## config.mk

```make
export PLATFORM = ihp-sg13g2
export DESIGN_NAME = conv2_ctrl
export DESIGN_NICKNAME = d
export VERILOG_FILES = /design/src/rtl/lenet_pkg.sv /design/src/rtl/conv2_addr_gen.sv /design/src/rtl/conv2_ctrl.sv
export SDC_FILE = /design/constraint.sdc
export NUM_CORES = 1
export LEC_CHECK = 0
export BUFFER_PORTS_ARGS = -buffer_cell sg13g2_buf_4
export CAP_MARGIN = 20
export CORE_ASPECT_RATIO = 0.6
export CORE_MARGIN = 24
export CORE_UTILIZATION = 40
export DETAILED_ROUTE_END_ITERATION = 8
export PLACE_DENSITY = 0.61
export SETUP_SLACK_MARGIN = 0.05
export SLEW_MARGIN = 5
export SYNTH_ARGS = -nofsm -noshare
export SYNTH_HDL_FRONTEND = slang
export SYNTH_SLANG_ARGS = --single-unit
export TNS_END_PERCENT = 10
```

## constraint.sdc

```tcl
create_clock -name clk -period 3.35 [get_ports clk]
set_clock_uncertainty 0.05 [all_clocks]
set_input_delay 0.5025 -clock clk [delete_from_list [all_inputs] [get_ports clk]]
set_output_delay 0.5025 -clock clk [all_outputs]
set_load 0.02 [all_outputs]
```

## src/rtl/lenet_pkg.sv

```systemverilog
// Shared LeNet geometry, address widths and conv2 FSM encoding.
// CONV2_ADDR_PIPE_EN selects a 3-stage address pipeline; otherwise a single registered stage.
package lenet_pkg;
    localparam int F3_DIM = 14;
    localparam int F4_DIM = 10;
    localparam int K_DIM  = 5;
    localparam int F3_AW  = 11;
    localparam int W_AW   = 8;
    localparam int F4_AW  = 7;
    localparam int CNT_W  = 4;

    localparam logic [3:0] ST_IDLE  = 4'b0001;
    localparam logic [3:0] ST_RUN   = 4'b0010;
    localparam logic [3:0] ST_DRAIN = 4'b0100;
    localparam logic [3:0] ST_DONE  = 4'b1000;

`ifdef CONV2_ADDR_PIPE_EN
    localparam int ADDR_PIPE = 3;
`else
    localparam int ADDR_PIPE = 1;
`endif
endpackage

```

## src/rtl/conv2_addr_gen.sv

```systemverilog
// Turns conv2 tap counters into f3/weight RAM read addresses, ADDR_PIPE cycles later.
// CONV2_ADDR_PIPE_EN: three shift/add stages; otherwise one registered multiply stage. No backpressure.
module conv2_addr_gen
    import lenet_pkg::*;
(
    input  logic                 clk,
    input  logic                 rst,
    input  logic [CNT_W-1:0]     ch,
    input  logic [2:0]           kr,
    input  logic [2:0]           kc,
    input  logic [CNT_W-1:0]     orow,
    input  logic [CNT_W-1:0]     ocol,
    output logic [F3_AW-1:0]     f3_raddr,
    output logic [W_AW-1:0]      w_raddr
);
`ifdef CONV2_ADDR_PIPE_EN
    logic [10:0] ch196_q, ch196_d, f3p_q, f3p_d, f3_q, f3_d;
    logic [7:0]  ch25_q, ch25_d, row14_q, row14_d, w2_q, w2_d, w_q, w_d;
    logic [4:0]  kr5_q, kr5_d;
    logic [3:0]  row_q, row_d, col_q, col_d;
    logic [2:0]  kc1_q, kc1_d;

    // ch*196 = ch*128 + ch*64 + ch*4, ch*25 = ch*16 + ch*8 + ch, row*14 = row*16 - row*2
    always_comb begin
        ch196_d = {ch, 7'b0} + {1'b0, ch, 6'b0} + {5'b0, ch, 2'b0};
        ch25_d  = {ch, 4'b0} + {1'b0, ch, 3'b0} + {4'b0, ch};
        kr5_d   = {kr, 2'b0} + {2'b0, kr};
        kc1_d   = kc;
        row_d   = orow + {1'b0, kr};
        col_d   = ocol + {1'b0, kc};
        f3p_d   = ch196_q + {7'b0, col_q};
        row14_d = {row_q, 4'b0} - {3'b0, row_q, 1'b0};
        w2_d    = ch25_q + {3'b0, kr5_q} + {5'b0, kc1_q};
        f3_d    = f3p_q + {3'b0, row14_q};
        w_d     = w2_q;
    end

    always_ff @(posedge clk) begin
        if (rst) begin
            ch196_q <= '0; ch25_q <= '0; kr5_q <= '0; kc1_q <= '0;
            row_q   <= '0; col_q  <= '0; f3p_q <= '0; row14_q <= '0;
            w2_q    <= '0; f3_q   <= '0; w_q   <= '0;
        end else begin
            ch196_q <= ch196_d; ch25_q <= ch25_d; kr5_q <= kr5_d; kc1_q <= kc1_d;
            row_q   <= row_d;   col_q  <= col_d;  f3p_q <= f3p_d; row14_q <= row14_d;
            w2_q    <= w2_d;    f3_q   <= f3_d;   w_q   <= w_d;
        end
    end
`else
    logic [F3_AW-1:0] f3_q, f3_d;
    logic [W_AW-1:0]  w_q, w_d;

    always_comb begin
        f3_d = F3_AW'(int'(ch) * F3_DIM * F3_DIM + (int'(orow) + int'(kr)) * F3_DIM
                      + int'(ocol) + int'(kc));
        w_d  = W_AW'(int'(ch) * K_DIM * K_DIM + int'(kr) * K_DIM + int'(kc));
    end

    always_ff @(posedge clk) begin
        if (rst) begin
            f3_q <= '0;
            w_q  <= '0;
        end else begin
            f3_q <= f3_d;
            w_q  <= w_d;
        end
    end
`endif

    assign f3_raddr = f3_q;
    assign w_raddr  = w_q;
endmodule

```

## src/rtl/conv2_ctrl.sv

```systemverilog
// Conv2 sequencer: walks 10x10 outputs x IN_CH x 5x5 taps, drives RAM addresses, MAC and f4 writes.
// Address ADDR_PIPE cycles after the tap (3 with CONV2_ADDR_PIPE_EN, else 1), mac_en +RAM_LAT, write +1.
// No backpressure: one tap per RUN cycle; conv2_start is ignored unless IDLE.
module conv2_ctrl
    import lenet_pkg::*;
#(
    parameter int IN_CH   = 6,
    parameter int RAM_LAT = 1
) (
    input  logic              clk,
    input  logic              rst,
    input  logic              conv2_start,
    output logic [10:0]       f3_raddr,
    output logic [7:0]        w_raddr,
    output logic              mac_clr,
    output logic              mac_en,
    output logic [6:0]        f4_waddr,
    output logic              f4_wr_en,
    output logic              conv2_done,
    output logic              busy
);
    localparam int L = ADDR_PIPE + RAM_LAT;

    logic [3:0]       state_q, state_d;
    logic [2:0]       kc_q, kc_d, kr_q, kr_d;
    logic [CNT_W-1:0] ch_q, ch_d, ocol_q, ocol_d, orow_q, orow_d;
    logic [L-1:0]     vld_q, vld_d, clr_q, clr_d, last_q, last_d;
    logic             wr_q, wr_d;
    logic [F4_AW-1:0] waddr_q, waddr_d, wr_cnt_q, wr_cnt_d;
    logic             run, tap_first, tap_last, final_tap;

    always_comb begin
        state_d  = state_q;
        kc_d     = kc_q;
        kr_d     = kr_q;
        ch_d     = ch_q;
        ocol_d   = ocol_q;
        orow_d   = orow_q;
        waddr_d  = waddr_q;
        wr_cnt_d = wr_cnt_q;

        run       = (state_q == ST_RUN);
        tap_first = (ch_q == '0) && (kr_q == '0) && (kc_q == '0);
        tap_last  = (ch_q == CNT_W'(IN_CH - 1)) && (kr_q == 3'(K_DIM - 1)) && (kc_q == 3'(K_DIM - 1));
        final_tap = tap_last && (ocol_q == CNT_W'(F4_DIM - 1)) && (orow_q == CNT_W'(F4_DIM - 1));

        case (state_q)
            ST_IDLE: if (conv2_start) begin
                state_d  = ST_RUN;
                kc_d     = '0;
                kr_d     = '0;
                ch_d     = '0;
                ocol_d   = '0;
                orow_d   = '0;
                wr_cnt_d = '0;
            end
            ST_RUN:   if (final_tap) state_d = ST_DRAIN;
            ST_DRAIN: if (vld_q == '0) state_d = ST_DONE;
            ST_DONE:  state_d = ST_IDLE;
            default:  state_d = ST_IDLE;
        endcase

        if (run) begin
            if (kc_q == 3'(K_DIM - 1)) begin
                kc_d = '0;
                if (kr_q == 3'(K_DIM - 1)) begin
                    kr_d = '0;
                    if (ch_q == CNT_W'(IN_CH - 1)) begin
                        ch_d = '0;
                        if (ocol_q == CNT_W'(F4_DIM - 1)) begin
                            ocol_d = '0;
                            orow_d = (orow_q == CNT_W'(F4_DIM - 1)) ? '0 : orow_q + 4'd1;
                        end else begin
                            ocol_d = ocol_q + 4'd1;
                        end
                    end else begin
                        ch_d = ch_q + 4'd1;
                    end
                end else begin
                    kr_d = kr_q + 3'd1;
                end
            end else begin
                kc_d = kc_q + 3'd1;
            end
        end

        // Tag pipeline tracks each tap from counter stage to the MAC data-valid cycle.
        vld_d[0]  = run;
        clr_d[0]  = run && tap_first;
        last_d[0] = run && tap_last;
        for (int i = 1; i < L; i++) begin
            vld_d[i]  = vld_q[i-1];
            clr_d[i]  = clr_q[i-1];
            last_d[i] = last_q[i-1];
        end

        wr_d = vld_q[L-1] && last_q[L-1];
        if (wr_d) begin
            waddr_d  = wr_cnt_q;
            wr_cnt_d = wr_cnt_q + 7'd1;
        end
    end

    always_ff @(posedge clk) begin
        if (rst) begin
            state_q  <= ST_IDLE;
            kc_q     <= '0;
            kr_q     <= '0;
            ch_q     <= '0;
            ocol_q   <= '0;
            orow_q   <= '0;
            vld_q    <= '0;
            clr_q    <= '0;
            last_q   <= '0;
            wr_q     <= 1'b0;
            waddr_q  <= '0;
            wr_cnt_q <= '0;
        end else begin
            state_q  <= state_d;
            kc_q     <= kc_d;
            kr_q     <= kr_d;
            ch_q     <= ch_d;
            ocol_q   <= ocol_d;
            orow_q   <= orow_d;
            vld_q    <= vld_d;
            clr_q    <= clr_d;
            last_q   <= last_d;
            wr_q     <= wr_d;
            waddr_q  <= waddr_d;
            wr_cnt_q <= wr_cnt_d;
        end
    end

    conv2_addr_gen u_addr_gen (
        .clk      (clk),
        .rst      (rst),
        .ch       (ch_q),
        .kr       (kr_q),
        .kc       (kc_q),
        .orow     (orow_q),
        .ocol     (ocol_q),
        .f3_raddr (f3_raddr),
        .w_raddr  (w_raddr)
    );

    assign mac_en     = vld_q[L-1];
    assign mac_clr    = vld_q[L-1] && clr_q[L-1];
    assign f4_wr_en   = wr_q;
    assign f4_waddr   = waddr_q;
    assign conv2_done = (state_q == ST_DONE);
    assign busy       = (state_q != ST_IDLE);
endmodule

```

Word-level counts from Yosys, hierarchy flattened
Index checks and enable logic that the tools add are counted.

$add $sub $neg: 12. Mux-type cells: 37. Bitwise gates (word level): 0. Eq/ne operators: 13. Shifts and indexed selects: 0. Divide/modulo/power cells: 0. Reduce and logical (&&, ||, !) cells: 21. $lt $le $gt $ge: 0. $mul: 6.

Operator list (number): 2-to-1 mux 4 bit (24); multiplier 32 x 4 -> 10 bit, second input constant (1); multiplier 32 x 4 -> 8 bit, second input constant (1); multiplier 31 x 4 -> 9 bit, second input constant (1); 2-to-1 mux 3 bit (9); 2-to-1 mux 7 bit (3); multiplier 4 x 3 -> 7 bit, second input constant (2); adder 4 x 1 -> 4 bit, second input constant (3); == test 4 bit, second input constant (3); case mux 4 bit (3 select lines) (1); adder 11 bit (1); adder 11 x 4 -> 11 bit (1); adder 11 x 5 -> 11 bit (1); logical AND 1 bit (10); adder 8 x 4 -> 8 bit (1); adder 8 bit (1); == test 4 x 3 -> 1 bit, second input constant (2); nonzero test 2 bit (4); adder 7 x 1 -> 7 bit, second input constant (1); adder 3 x 1 -> 3 bit, second input constant (2); == test 3 bit, second input constant (2); zero test 3 bit (2); multiplier 3 x 3 -> 6 bit, second input constant (1); adder 4 x 3 -> 5 bit (1); other kinds (9) (11).

Register bits: 62. Bits in writable memories: 0. Memory bits (read-only): 0. Output and inout bits: 31. Bits of input ports: 3. Logic and storage cells: 103. Bits in latches: 0. Memories: 0.

Depth between registers and ports, before layout
Gate-level depths: netlist (run 1).

Depth after elaboration: 7. Gate-level depth with buffers: 15. Gate-level depth less buffers: 12.

By module
Synthesis (run 1) repeated with hierarchy kept, for this count alone.

Cell total of the unflattened synthesis: 717. Area, all modules: 9492.1 um^2.

By module, submodules not included: conv2_addr_gen (area an instance 5493.3 um^2, cells an instance 476, instances 1, sequential area each 930.8 um^2); conv2_ctrl (area an instance 3998.7 um^2, cells an instance 241, instances 1, sequential area each 2106.5 um^2).

Worst setup path after synthesis (run 1)
No wires, ideal clock.

Path type: reg2reg. Start: register orow_q[1]. End: register u_addr_gen.f3_q[10] (netlist: u_addr_gen.f3_raddr[10]). Path buffers: 1. Data arrival time: 2.325 ns. Data required time: 3.178 ns. Period minus slack after synthesis: 2.497 ns. Setup slack: 0.853 ns. Setup time: 0.122 ns. Stages on the path, launching flop included: 14. Cells stage by stage: dfrbpq_1 -> buf_16 -> xnor2_1 -> xnor2_1 -> xnor2_1 -> nand3_1 -> a221oi_1 -> nand4_1 -> a22oi_1 -> a21o_2 -> nand3_1 -> a221oi_1 -> mux2_1 -> nand4_1.

Word-level cells in the longest chain between the ends: 5.

Ends and longest elaborated chain: start: declaration (line conv2_ctrl.sv:26) `logic [CNT_W-1:0] ch_q, ch_d, ocol_q, ocol_d, orow_q, orow_d;`; start signal: assignment (line conv2_ctrl.sv:124) `orow_q <= orow_d;`; adder 4 x 3 -> 5 bit (line conv2_addr_gen.sv:54) `f3_d = F3_AW'(int'(ch) * F3_DIM * F3_DIM + (int'(orow) + int'(kr)) * F3_DIM`; multiplier 32 x 4 -> 10 bit (line conv2_addr_gen.sv:54); adder 11 bit (line conv2_addr_gen.sv:54); adder 11 x 5 -> 11 bit (line conv2_addr_gen.sv:55) `+ int'(ocol) + int'(kc));`; adder 11 x 4 -> 11 bit (line conv2_addr_gen.sv:55); end signal: assignment (line conv2_addr_gen.sv:61) `f3_q <= '0;`; end signal: assignment (line conv2_addr_gen.sv:64) `f3_q <= f3_d;`; end: declaration (line conv2_addr_gen.sv:50) `logic [F3_AW-1:0] f3_q, f3_d;`.

Every way passes these cells. A chain may end at the register's enable or synchronous reset.

Final worst setup path (run 1)
Ends and elaborated chain as after synthesis.

==> results of run 1 <==
==> through the flow <==
step	power [mW]	util (%)
after floorplan	1.08	-
after global placement	1.10	45.0
after detailed placement	1.11	45.0
after CTS	2.11	48.4
after global routing	2.15	48.4
final	2.09	48.4
==> power by group through the flow <==
| stage | registers (mW) | clock network [mW] | logic [mW] |
|---|---|---|---|
| final | 1.02 | 0.991 | 0.0795 |
| after global routing | 1.02 | 1.04 | 0.0910 |
| after CTS | 1.02 | 1.01 | 0.0791 |
| after detailed placement | 1.03 | 0 | 0.0786 |
| after global placement | 1.03 | 0 | 0.0776 |
| after floorplan | 1.03 | 0 | 0.0532 |
==> placed cells by master, fill, tap and decap left out, drive strengths merged <==
cell,Yosys,routed
a22oi,21,21
dfrbpq,62,62
tiehi,1,62
nand4,13,13
nand2,59,59
o21ai,59,59
mux2,13,13
or2,11,11
nor4,10,10
buf,59,101
a21oi,68,68
or3,4,4
nor2b,16,16
xor2,17,17
xnor2,44,44
nand3,24,24
and3,5,5
nand3b,9,9
a221oi,10,10
or4,1,1
nor2,88,88
inv,24,26
and4,7,7
nand2b,26,26
nor3,14,14
a21o,10,10
and2,23,23
==> cells by family after synthesis <==
group,count (synthesis)
xor gates and xnor gates,61
other,1
DFF,62
and+or+nand+nor,310
buffers and inverters,83
muxes,13
AOI/OAI and AO/OA,168
==> flip-flops by register name, summed over array words and instances, names as in the netlist, 4 cells and up <==
name                 count
ch_q                     4
f4_waddr                 7
ocol_q                   4
orow_q                   4
state_q                  4
u_addr_gen.f3_raddr     11
u_addr_gen.w_raddr       8
wr_cnt_q                 7
==> worst paths after layout <==
check / startpoint / endpoint / slack (ns)
setup / recovery: orow_q[1]$_SDFF_PP0_ / u_addr_gen.f3_raddr[10]$_SDFF_PP0_ / 0.37
hold / removal: last_q[0]$_SDFF_PP0_ / last_q[1]$_SDFF_PP0_ / 0.21
setup reg to reg: orow_q[1]$_SDFF_PP0_ / u_addr_gen.f3_raddr[10]$_SDFF_PP0_ / 0.37
hold reg to reg: last_q[0]$_SDFF_PP0_ / last_q[1]$_SDFF_PP0_ / 0.21
==> area by class of cell <==
cell class / count / share of cell area (%)
sequential: 62 / 28.4
inverter: 24 / 1.22
timing repair buffer: 84 / 7.94
tie: 62 / 4.21
clock inverter: 2 / 0.102
multi-input combinational: 552 / 51.1
clock buffer: 17 / 7.00
==> layer usage <==
layer | wire [µm] | share of wire (%) | vias up | GRT usage, %
Metal4 | 720 | 3.7 | 2 | 0.0668
Metal3 | 9580 | 49 | 158 | 11.9
Metal2 | 9130 | 47 | 2262 | 15.0
Metal5 | 17 | 0.087 | - | 0
Metal1 | - | - | 2572 | -
==> flow_metrics.tcl, run 1 <==
set metrics [dict create \
    leakagePower_nw 767 \
    setup_viol_count_final 0 \
    switching_power_mw 0.337 \
    rsz0062_at_grt "no" \
    finalCritPeriodShare_pct 88.8 \
    p_sw_share_pct 16.1 \
    dpl_cell_area_um2 9940 \
    ctsResizeCount 0 \
    final_nets 806 \
    firstDrtPassIters 5 \
    grt_overflow 0 \
    vias_per_cell 6.22 \
    grtUsageTotal_pct 6.67 \
    startpoint_type "flip-flop" \
    crit_arrival_ns 3.09 \
    hold_depth 1 \
    synth_top_area_share_pct 33.3 \
    drt_iter0_drc 416 \
    drc_errors 0 \
    tap_cells 0 \
    synthCells 698 \
    pwr-share-comb_pct 3.8 \
    ys_seq_elements 62 \
    drv_slew 0 \
    multi_input_area_um2 5470 \
    numCtsBuffers 17 \
    cp_num_buf_inv 0 \
    synth_comb_area_leader "simple AND/OR/NAND/NOR gates" \
    hold_viol_final 0 \
    gp_congestion 0.471 \
    synth-seq-area-share_pct 33.3 \
    worstSetupEndpointType "flip-flop" \
    nFillCells 1331 \
    outcome "complete, but fails checks" \
    worst_pin_slew_ns 0.521 \
    first_global_vias 4965 \
    yosysUniqueCellTypes 31 \
    fmax_ghz 0.336 \
    post-place-ws_ns 0.376 \
    dieHeight_um 165 \
    syn_avg_cell_area_um2 13.1 \
    synth_most_common_cell "nor2_1" \
    grt_antenna_before_repair 0 \
    clockBufferDepth 2 \
    cp_cell_sequence "xnor2_1, xnor2_1, xnor2_1, nand3_1, a221oi_1, nand4_1, a22oi_1, a21o_2, nand3_1, a221oi_1, mux2_1, nand4_1" \
    die_w_um 243 \
    hp-class "reg -> reg" \
    layout-drive-gt1-share_pct 6.35 \
    holdBufCountCts 0 \
    cpMaxStageDelayCell "a221oi_1" \
    detail-route-antenna-nets 0 \
    critPathKind "reg -> reg" \
    muxShareOfSynthArea_pct 2.59 \
    yosys.area.top_type "dfrbpq_1" \
    vias 4994 \
    root_buffer "buf_8" \
    area_growth_pct 17.3 \
    critPathMaxFanout 7 \
    max_stage_delay_ns 0.37 \
    initial_core_util_pct 41.3 \
    synth-main-ff-cell "dfrbpq_1" \
    fin_setup_tns_ns 0 \
    holdWs_ns 0.211 \
    core_area_um2 22100 \
    max_slew_margin_pct 79.2 \
    synthSimpleGateAreaFrac_pct 29.6 \
    path_depth 12 \
    drv_fanout 1 \
    fin_area_um2 10700 \
    synthXorXnorAreaFrac_pct 9.70 \
    cts_setup_buffers 0 \
    ios 34 \
    htreeDepth 4 \
    io_buffers 33 \
    grt_max_degree 17 \
    clk_latency_ns 0.29 \
    p_int_mw 1.75 \
    period_needed_ns 2.98 \
    yosys_warnings 1 \
    clkPwrFrac_pct 47.4 \
    layout.cells.non_filler 803 \
    routed_wl_um 19500 \
    cp_top_family "compound AO/OA/AOI/OAI gates" \
    synth-compound-area-share_pct 18.1 \
    rows 30 \
    path_common_cell "xnor2_1" \
    regArea_um2 3040 \
    ir_drop_v 0.00381 \
    path_clk_slew_ns 0.03 \
    syn_area_um2 9120 \
    die_area_um2 40100 \
    cts_tree "done" \
    dpl.hpwl_um 15700 \
    p_seq_share_pct 48.8 \
    antenna_cells 0 \
    cap_violations 0 \
    synth_area_leaders "dfrbpq_1 33%, nor2_1 7.0%, xnor2_1 7.0%, a21oi_1 6.8%, o21ai_1 5.9%" \
    violations "fanout limit" \
    p_per_area_nw_per_um2 195 \
    grt_pass1_wl_um 31300 \
    fin_ws_ns 0.374 \
    cts.sinks 62 \
    worstPathRequired_ns 3.46 \
    wl_per_cell_um 24.2 \
    dp.cells 784 \
    synth_common_cells "88 x nor2_1, 68 x a21oi_1, 62 x dfrbpq_1" \
    reg2regPathDepth 12 \
]
Note: power is estimated with default switching activity, not from simulation.
==> run 2, diff against run 1 <==
Settings changed: CAP_MARGIN 20 to default, CELL_PAD_IN_SITES_DETAIL_PLACEMENT from default to 1, CELL_PAD_IN_SITES_GLOBAL_PLACEMENT from default to 1, PLACE_DENSITY 0.61 to 0.74, SYNTH_HIERARCHICAL from default to 1.
==> run 2 against run 1 <==
Against the previous run: the run still ends with fanout limit unresolved; critical path type unchanged; area after synthesis rose by 4.0%; largest power group unchanged; worst hold slack hardly changed; first-iteration DRC count down 43%; synthesized cell count increased by 2.7%; clock power increased by 0.4%; flip-flop and latch count unchanged; routed wire length increased by 15%; largest cell class unchanged; combinational power is 12% lower.
==> flow_metrics.tcl, run 2 <==
set metrics [dict create \
    synthCells 717 \
    p_per_area_nw_per_um2 187 \
    dpl.hpwl_um 17900 \
    cts_setup_buffers 0 \
    die_w_um 247 \
    hp-class "reg -> reg" \
    gr-usage-metal2_pct 16.1 \
    ir_drop_v 0.00492 \
    final_cell_mix "83 x nor2_1, 64 x a21oi_1, 63 x nand2_1" \
    clk_latency_ns 0.30 \
    use_metal3_pct 13.1 \
    hold_viol_final 0 \
    wl_per_cell_um 26.7 \
    gp_congestion 0.487 \
    io_buffers 33 \
    drv_fanout 1 \
    grt_pass1_wl_um 35800 \
    fmax_ghz 0.361 \
    cap_violations 0 \
    grt_antenna_before_repair 0 \
    initial_core_util_pct 42.1 \
    ys_seq_elements 62 \
    area_growth_pct 17.3 \
    htreeDepth 4 \
    yosys_warnings 4 \
    root_buffer "buf_8" \
    tap_cells 0 \
    synth-main-ff-cell "dfrbpq_1" \
    rsz0062_at_grt "no" \
    firstDrtPassIters 4 \
    finalCritPeriodShare_pct 82.7 \
    numCtsBuffers 17 \
    period_needed_ns 2.77 \
    first_global_vias 5563 \
    drt_iter0_drc 239 \
    synth_most_common_cell "nor2_1" \
    fin_setup_tns_ns 0 \
    final_nets 842 \
    synth-seq-area-share_pct 32.0 \
    max_slew_margin_pct 80.6 \
    holdWs_ns 0.211 \
    crit_arrival_ns 2.89 \
    syn_area_um2 9490 \
    clockBufferDepth 2 \
    cts_tree "done" \
    largest_register_ffs 11 \
    leakagePower_nw 679 \
    use_metal4_pct 0.0313 \
    syn_avg_cell_area_um2 13.2 \
    synth_area_leaders "dfrbpq_1 32%, xnor2_1 8.4%, nor2_1 6.3%, a21oi_1 6.1%, o21ai_1 5.6%" \
    drc_errors 0 \
    setup_viol_count_final 0 \
    yosys.area.top_type "dfrbpq_1" \
    holdBufCountCts 0 \
    grtUsageTotal_pct 7.25 \
    drv_slew 0 \
    synth_common_cells "83 x nor2_1, 64 x a21oi_1, 63 x nand2_1" \
    busiest_layer "Metal2" \
    routed_wl_um 22400 \
    dieHeight_um 167 \
    grt_max_degree 17 \
    final_common_cell "nor2_1" \
    antenna_cells 0 \
    nFillCells 1655 \
    cts.sinks 62 \
    synth_top_area_share_pct 32.0 \
    vias 5270 \
    outcome "complete, but fails checks" \
    rows 30 \
    critPathMaxFanout 7 \
    path_clk_slew_ns 0.03 \
    yosysUniqueCellTypes 38 \
    worstPathRequired_ns 3.47 \
    worstSetupEndpointType "flip-flop" \
    layout.cells.non_filler 839 \
    die_area_um2 41300 \
    ctsResizeCount 0 \
    startpoint_type "flip-flop" \
    detail-route-antenna-nets 0 \
    critPathKind "reg -> reg" \
    worst_pin_slew_ns 0.486 \
    core_area_um2 22500 \
    grt_overflow 0 \
    dp.cells 820 \
    layout-drive-gt1-share_pct 7.63 \
    violations "fanout limit" \
    ios 34 \
    vias_per_cell 6.28 \
]
run 2: cell types whose count changed in the layout (fill, tap and decap cells not counted), sizes merged, moves of 2 or more:
cell,before,now
nand3b,9,6
nor3,14,24
xnor2,44,55
nand3,24,32
nand2,59,64
nand4,13,11
or3,4,7
a22oi,21,23
or2,11,13
and2,23,13
a21o,10,20
xor2,17,14
buf,101,110
nor2b,16,14
run 2: routing by layer:
metal | vias up | routed length (µm)
Metal5 | - | 34
Metal4 | 2 | 434
Metal3 | 90 | 11300
Metal2 | 2482 | 10700
Metal1 | 2696 | -
run 2: cells by family after synthesis:
kind of cell | share of synthesized area (%)
buf+inv | 6.37
simple gates | 29.6
other cells | 0.153
xor+xnor | 10.6
compound gates | 18.9
mux | 2.48
flops | 32.0
run 2: cell type report:
cell class	count	area (µm²)	area share [%]
clock buffers	17	749	6.73
clock inverters	2	10.9	0.0978
inverters	25	136	1.22
multi-input cells	578	5840	52.4
flip-flops and latches	62	3040	27.3
tie cells	62	450	4.04
repair buffers	93	914	8.21
run 2: path summary, 6_finish.rpt:
check	end	slack, ns	from	cells after the start
worst min-delay path	last_q[1]$_SDFF_PP0_	0.21	last_q[0]$_SDFF_PP0_	1
worst max register to register	u_addr_gen/f3_raddr[10]$_SDFF_PP0_	0.58	orow_q[0]$_SDFF_PP0_	14
worst min register to register	last_q[1]$_SDFF_PP0_	0.21	last_q[0]$_SDFF_PP0_	1
worst max-delay path	u_addr_gen/f3_raddr[10]$_SDFF_PP0_	0.58	orow_q[0]$_SDFF_PP0_	14
run 2: report_power, final:
part / switching [mW] / internal, mW
Clock: 0.279 / 0.715
Sequential: 0.00434 / 1.01
Combinational: 0.0497 / 0.0198
Total: 0.333 / 1.75
run 2: stage by stage:
stage	instance area [µm²]	worst slack (ns)	utilization [%]	total power, mW
4_1_cts	11100	0.681	49.4	2.10
3_3_place_gp	10400	0.837	46.0	1.09
3_5_place_dp	10400	0.651	46.0	1.09
5_1_grt	11100	0.407	49.4	2.15
6_report	11100	0.579	49.4	2.08
2_1_floorplan	9930	0.979	-	1.07
run 2: worst max-delay path: stages (launching register included):
cell and delay (ns):
dfrbpq_1 0.24, buf_1 0.17, buf_1 0.18, a22oi_1 0.16, o21ai_1 0.23, nand2_1 0.14
xnor2_1 0.17, and3_1 0.19, nor3_1 0.19, nand3_1 0.19, and4_2 0.15, a221oi_1 0.22
or3_2 0.17, a21o_1 0.10, nand3_1 0.09
==> run 3, diff against run 2 <==
Settings changed: ABC_AREA from default to 1, PLACE_DENSITY 0.74 to 0.76.
Clock period 3.35 ns to 2.85 ns, I/O delays scaled along.
==> run 3 against run 2 <==
Against the previous run: the flow still finishes with violations (fanout limit); final cell count down 6.7%; maximum frequency up 6.6%; highest routed layer is now Metal4; combinational power down 14%; power up 16%; utilization up 1.8 points; non-clock buffer count down 29; synthesized cell count down 9.1%; setup slack worse by 0.33 ns; cell area down 11%; area after synthesis down 15%; die area down 11%.
==> flow_metrics.tcl, run 3 <==
set metrics [dict create \
    outcome "complete, but fails checks" \
    violations "fanout limit" \
    layout-drive-gt1-share_pct 13.3 \
    worst_pin_slew_ns 0.463 \
    first_global_vias 4688 \
    core_area_um2 19500 \
    vias_per_cell 5.52 \
    finalCritPeriodShare_pct 91.2 \
    final_common_cell "nand2_1" \
    dieHeight_um 158 \
    grt_max_degree 17 \
    die_w_um 232 \
    final_nets 786 \
    critPathMaxFanout 7 \
    drv_slew 0 \
    grtUsageTotal_pct 6.80 \
    holdBufCountCts 0 \
    die_area_um2 36700 \
    rows 28 \
    syn_area_um2 8120 \
    clk_latency_ns 0.29 \
    path_clk_slew_ns 0.03 \
    routed_wl_um 18000 \
    io_buffers 33 \
    synthXorXnorAreaFrac_pct 8.23 \
    vias 4323 \
    gp_congestion 0.482 \
    synth_area_leaders "dfrbpq_1 37%, nand2_1 12%, nor2_1 6.6%, nand3_1 6.5%, xnor2_1 5.2%" \
    drv_fanout 1 \
    yosys.area.top_type "dfrbpq_1" \
    drt_iter0_drc 133 \
    initial_core_util_pct 41.7 \
    rsz0062_at_grt "no" \
    hold_viol_final 0 \
    synthSimpleGateAreaFrac_pct 39.3 \
    synth-seq-area-share_pct 37.4 \
    ys_seq_elements 62 \
    period_needed_ns 2.60 \
    final_cell_mix "128 x nand2_1, 74 x nor2_1, 73 x inv_1" \
    synth_comb_area_leader "simple AND/OR/NAND/NOR gates" \
    wl_metal2_um 8750 \
    utilization_pct 51.2 \
    fin_setup_tns_ns 0 \
    max_slew_margin_pct 81.6 \
    critPathKind "reg -> reg" \
    detail-route-antenna-nets 0 \
    yosysUniqueCellTypes 28 \
    clockBufferDepth 2 \
    setup_viol_count_final 0 \
    dpl.hpwl_um 14600 \
    worstSetupEndpointType "flip-flop" \
    htreeDepth 4 \
    largest_register_ffs 11 \
    tap_cells 0 \
    crit_arrival_ns 2.73 \
    antenna_cells 0 \
    fmax_ghz 0.385 \
    yosys_warnings 4 \
    leakagePower_nw 560 \
    synth-main-ff-cell "dfrbpq_1" \
    synth_most_common_cell "nand2_1" \
    synth-compound-area-share_pct 8.67 \
    metal3WireLength_um 9070 \
    syn_avg_cell_area_um2 12.4 \
    ir_drop_v 0.0149 \
    synth_top_area_share_pct 37.4 \
    cts_tree "done" \
    numCtsBuffers 17 \
    ios 34 \
    startpoint_type "flip-flop" \
    hp-class "reg -> reg" \
    firstDrtPassIters 5 \
    p_per_area_nw_per_um2 243 \
    synth_common_cells "132 x nand2_1, 74 x nor2_1, 71 x inv_1" \
    root_buffer "buf_8" \
    wl_per_cell_um 23.0 \
    cap_violations 0 \
    muxShareOfSynthArea_pct 0 \
    synthCells 652 \
    area_growth_pct 22.7 \
    grt_overflow 0 \
    cts.sinks 62 \
    grt_antenna_before_repair 0 \
    dr_wl_metal4_um 194 \
    grt_pass1_wl_um 29100 \
    drc_errors 0 \
    dr.max_layer_used "Metal4" \
    worstPathRequired_ns 2.98 \
]
-- run 3: worst max-delay path, cell delays in order, from the launching register on --
cell and delay [ns]:
dfrbpq_1 0.24, nor2_1 0.13, o21ai_1 0.09, buf_2 0.10
nand2_1 0.06, nand3_1 0.19, nand2_1 0.13, nand2_1 0.11
nand3_1 0.08, buf_1 0.09, nand3_1 0.15, nand2_1 0.09
nand2_1 0.06, nand2_1 0.05, nor2_1 0.06, o21ai_1 0.15
nand2_2 0.09, nand2_2 0.05, nand2_2 0.05, nand2_2 0.04
nand2_2 0.06, nand2_2 0.04, nand2_2 0.06, nand2_2 0.05
nand2_2 0.06, nand3_1 0.05, nand2_1 0.05, nor2b_1 0.05
-- run 3: timing repair --
action | in CTS | in global routing
setup endpoints to repair | 0 | 4
setup buffers | 0 | 10
resized for setup | 0 | 9
-- run 3: layout make-up --
type | count | area, µm²
repair buffers | 64 | 709
clock buffers | 17 | 749
flip-flops and latches | 62 | 3040
inverters | 74 | 408
tie cells | 62 | 450
fillers | 1444 | 9500
clock inverters | 2 | 10.9
multi-input cells | 502 | 4590
-- run 3: cells by family (layout without fill, tap and decap cells) --
kind of cell,count (synthesis),after routing
buf+inv,86,157
flops,62,62
other cells,2,62
xor+xnor,46,46
compound gates,76,76
simple gates,380,380
-- run 3: power breakdown --
group / switching [mW] / internal [mW] / total, mW
clock: 0.329 / 0.840 / 1.17
sequential: 0.00377 / 1.18 / 1.19
combinational: 0.0451 / 0.0146 / 0.0597
-- run 3: through the flow --
stage	power, mW	hold WS (ns)	area, µm²	setup WS [ns]	cells
6_report	2.42	0.213	9960	0.251	783
5_1_grt	2.49	0.209	9960	0.0301	783
4_1_cts	2.45	0.210	9850	0.0542	773
3_5_place_dp	1.26	0.205	9090	0.0732	754
3_3_place_gp	1.25	0.205	9090	0.179	754
2_1_floorplan	1.23	0.196	8550	0.655	712
-- run 3: final timing paths --
path | startpoint | endpoint | slack, ns | depth (start not counted)
max reg2reg | orow_q[1]$_SDFF_PP0_ | u_addr_gen/f3_raddr[10]$_SDFF_PP0_ | 0.25 | 27
min | last_q[0]$_SDFF_PP0_ | last_q[1]$_SDFF_PP0_ | 0.21 | 1
max | orow_q[1]$_SDFF_PP0_ | u_addr_gen/f3_raddr[10]$_SDFF_PP0_ | 0.25 | 27
min reg2reg | last_q[0]$_SDFF_PP0_ | last_q[1]$_SDFF_PP0_ | 0.21 | 1
-- run 3: metal layers --
layer,global-route usage (%),up-vias
Metal5,0,-
Metal4,0,0
Metal3,12.2,47
Metal2,15.3,1944
Metal1,-,2332
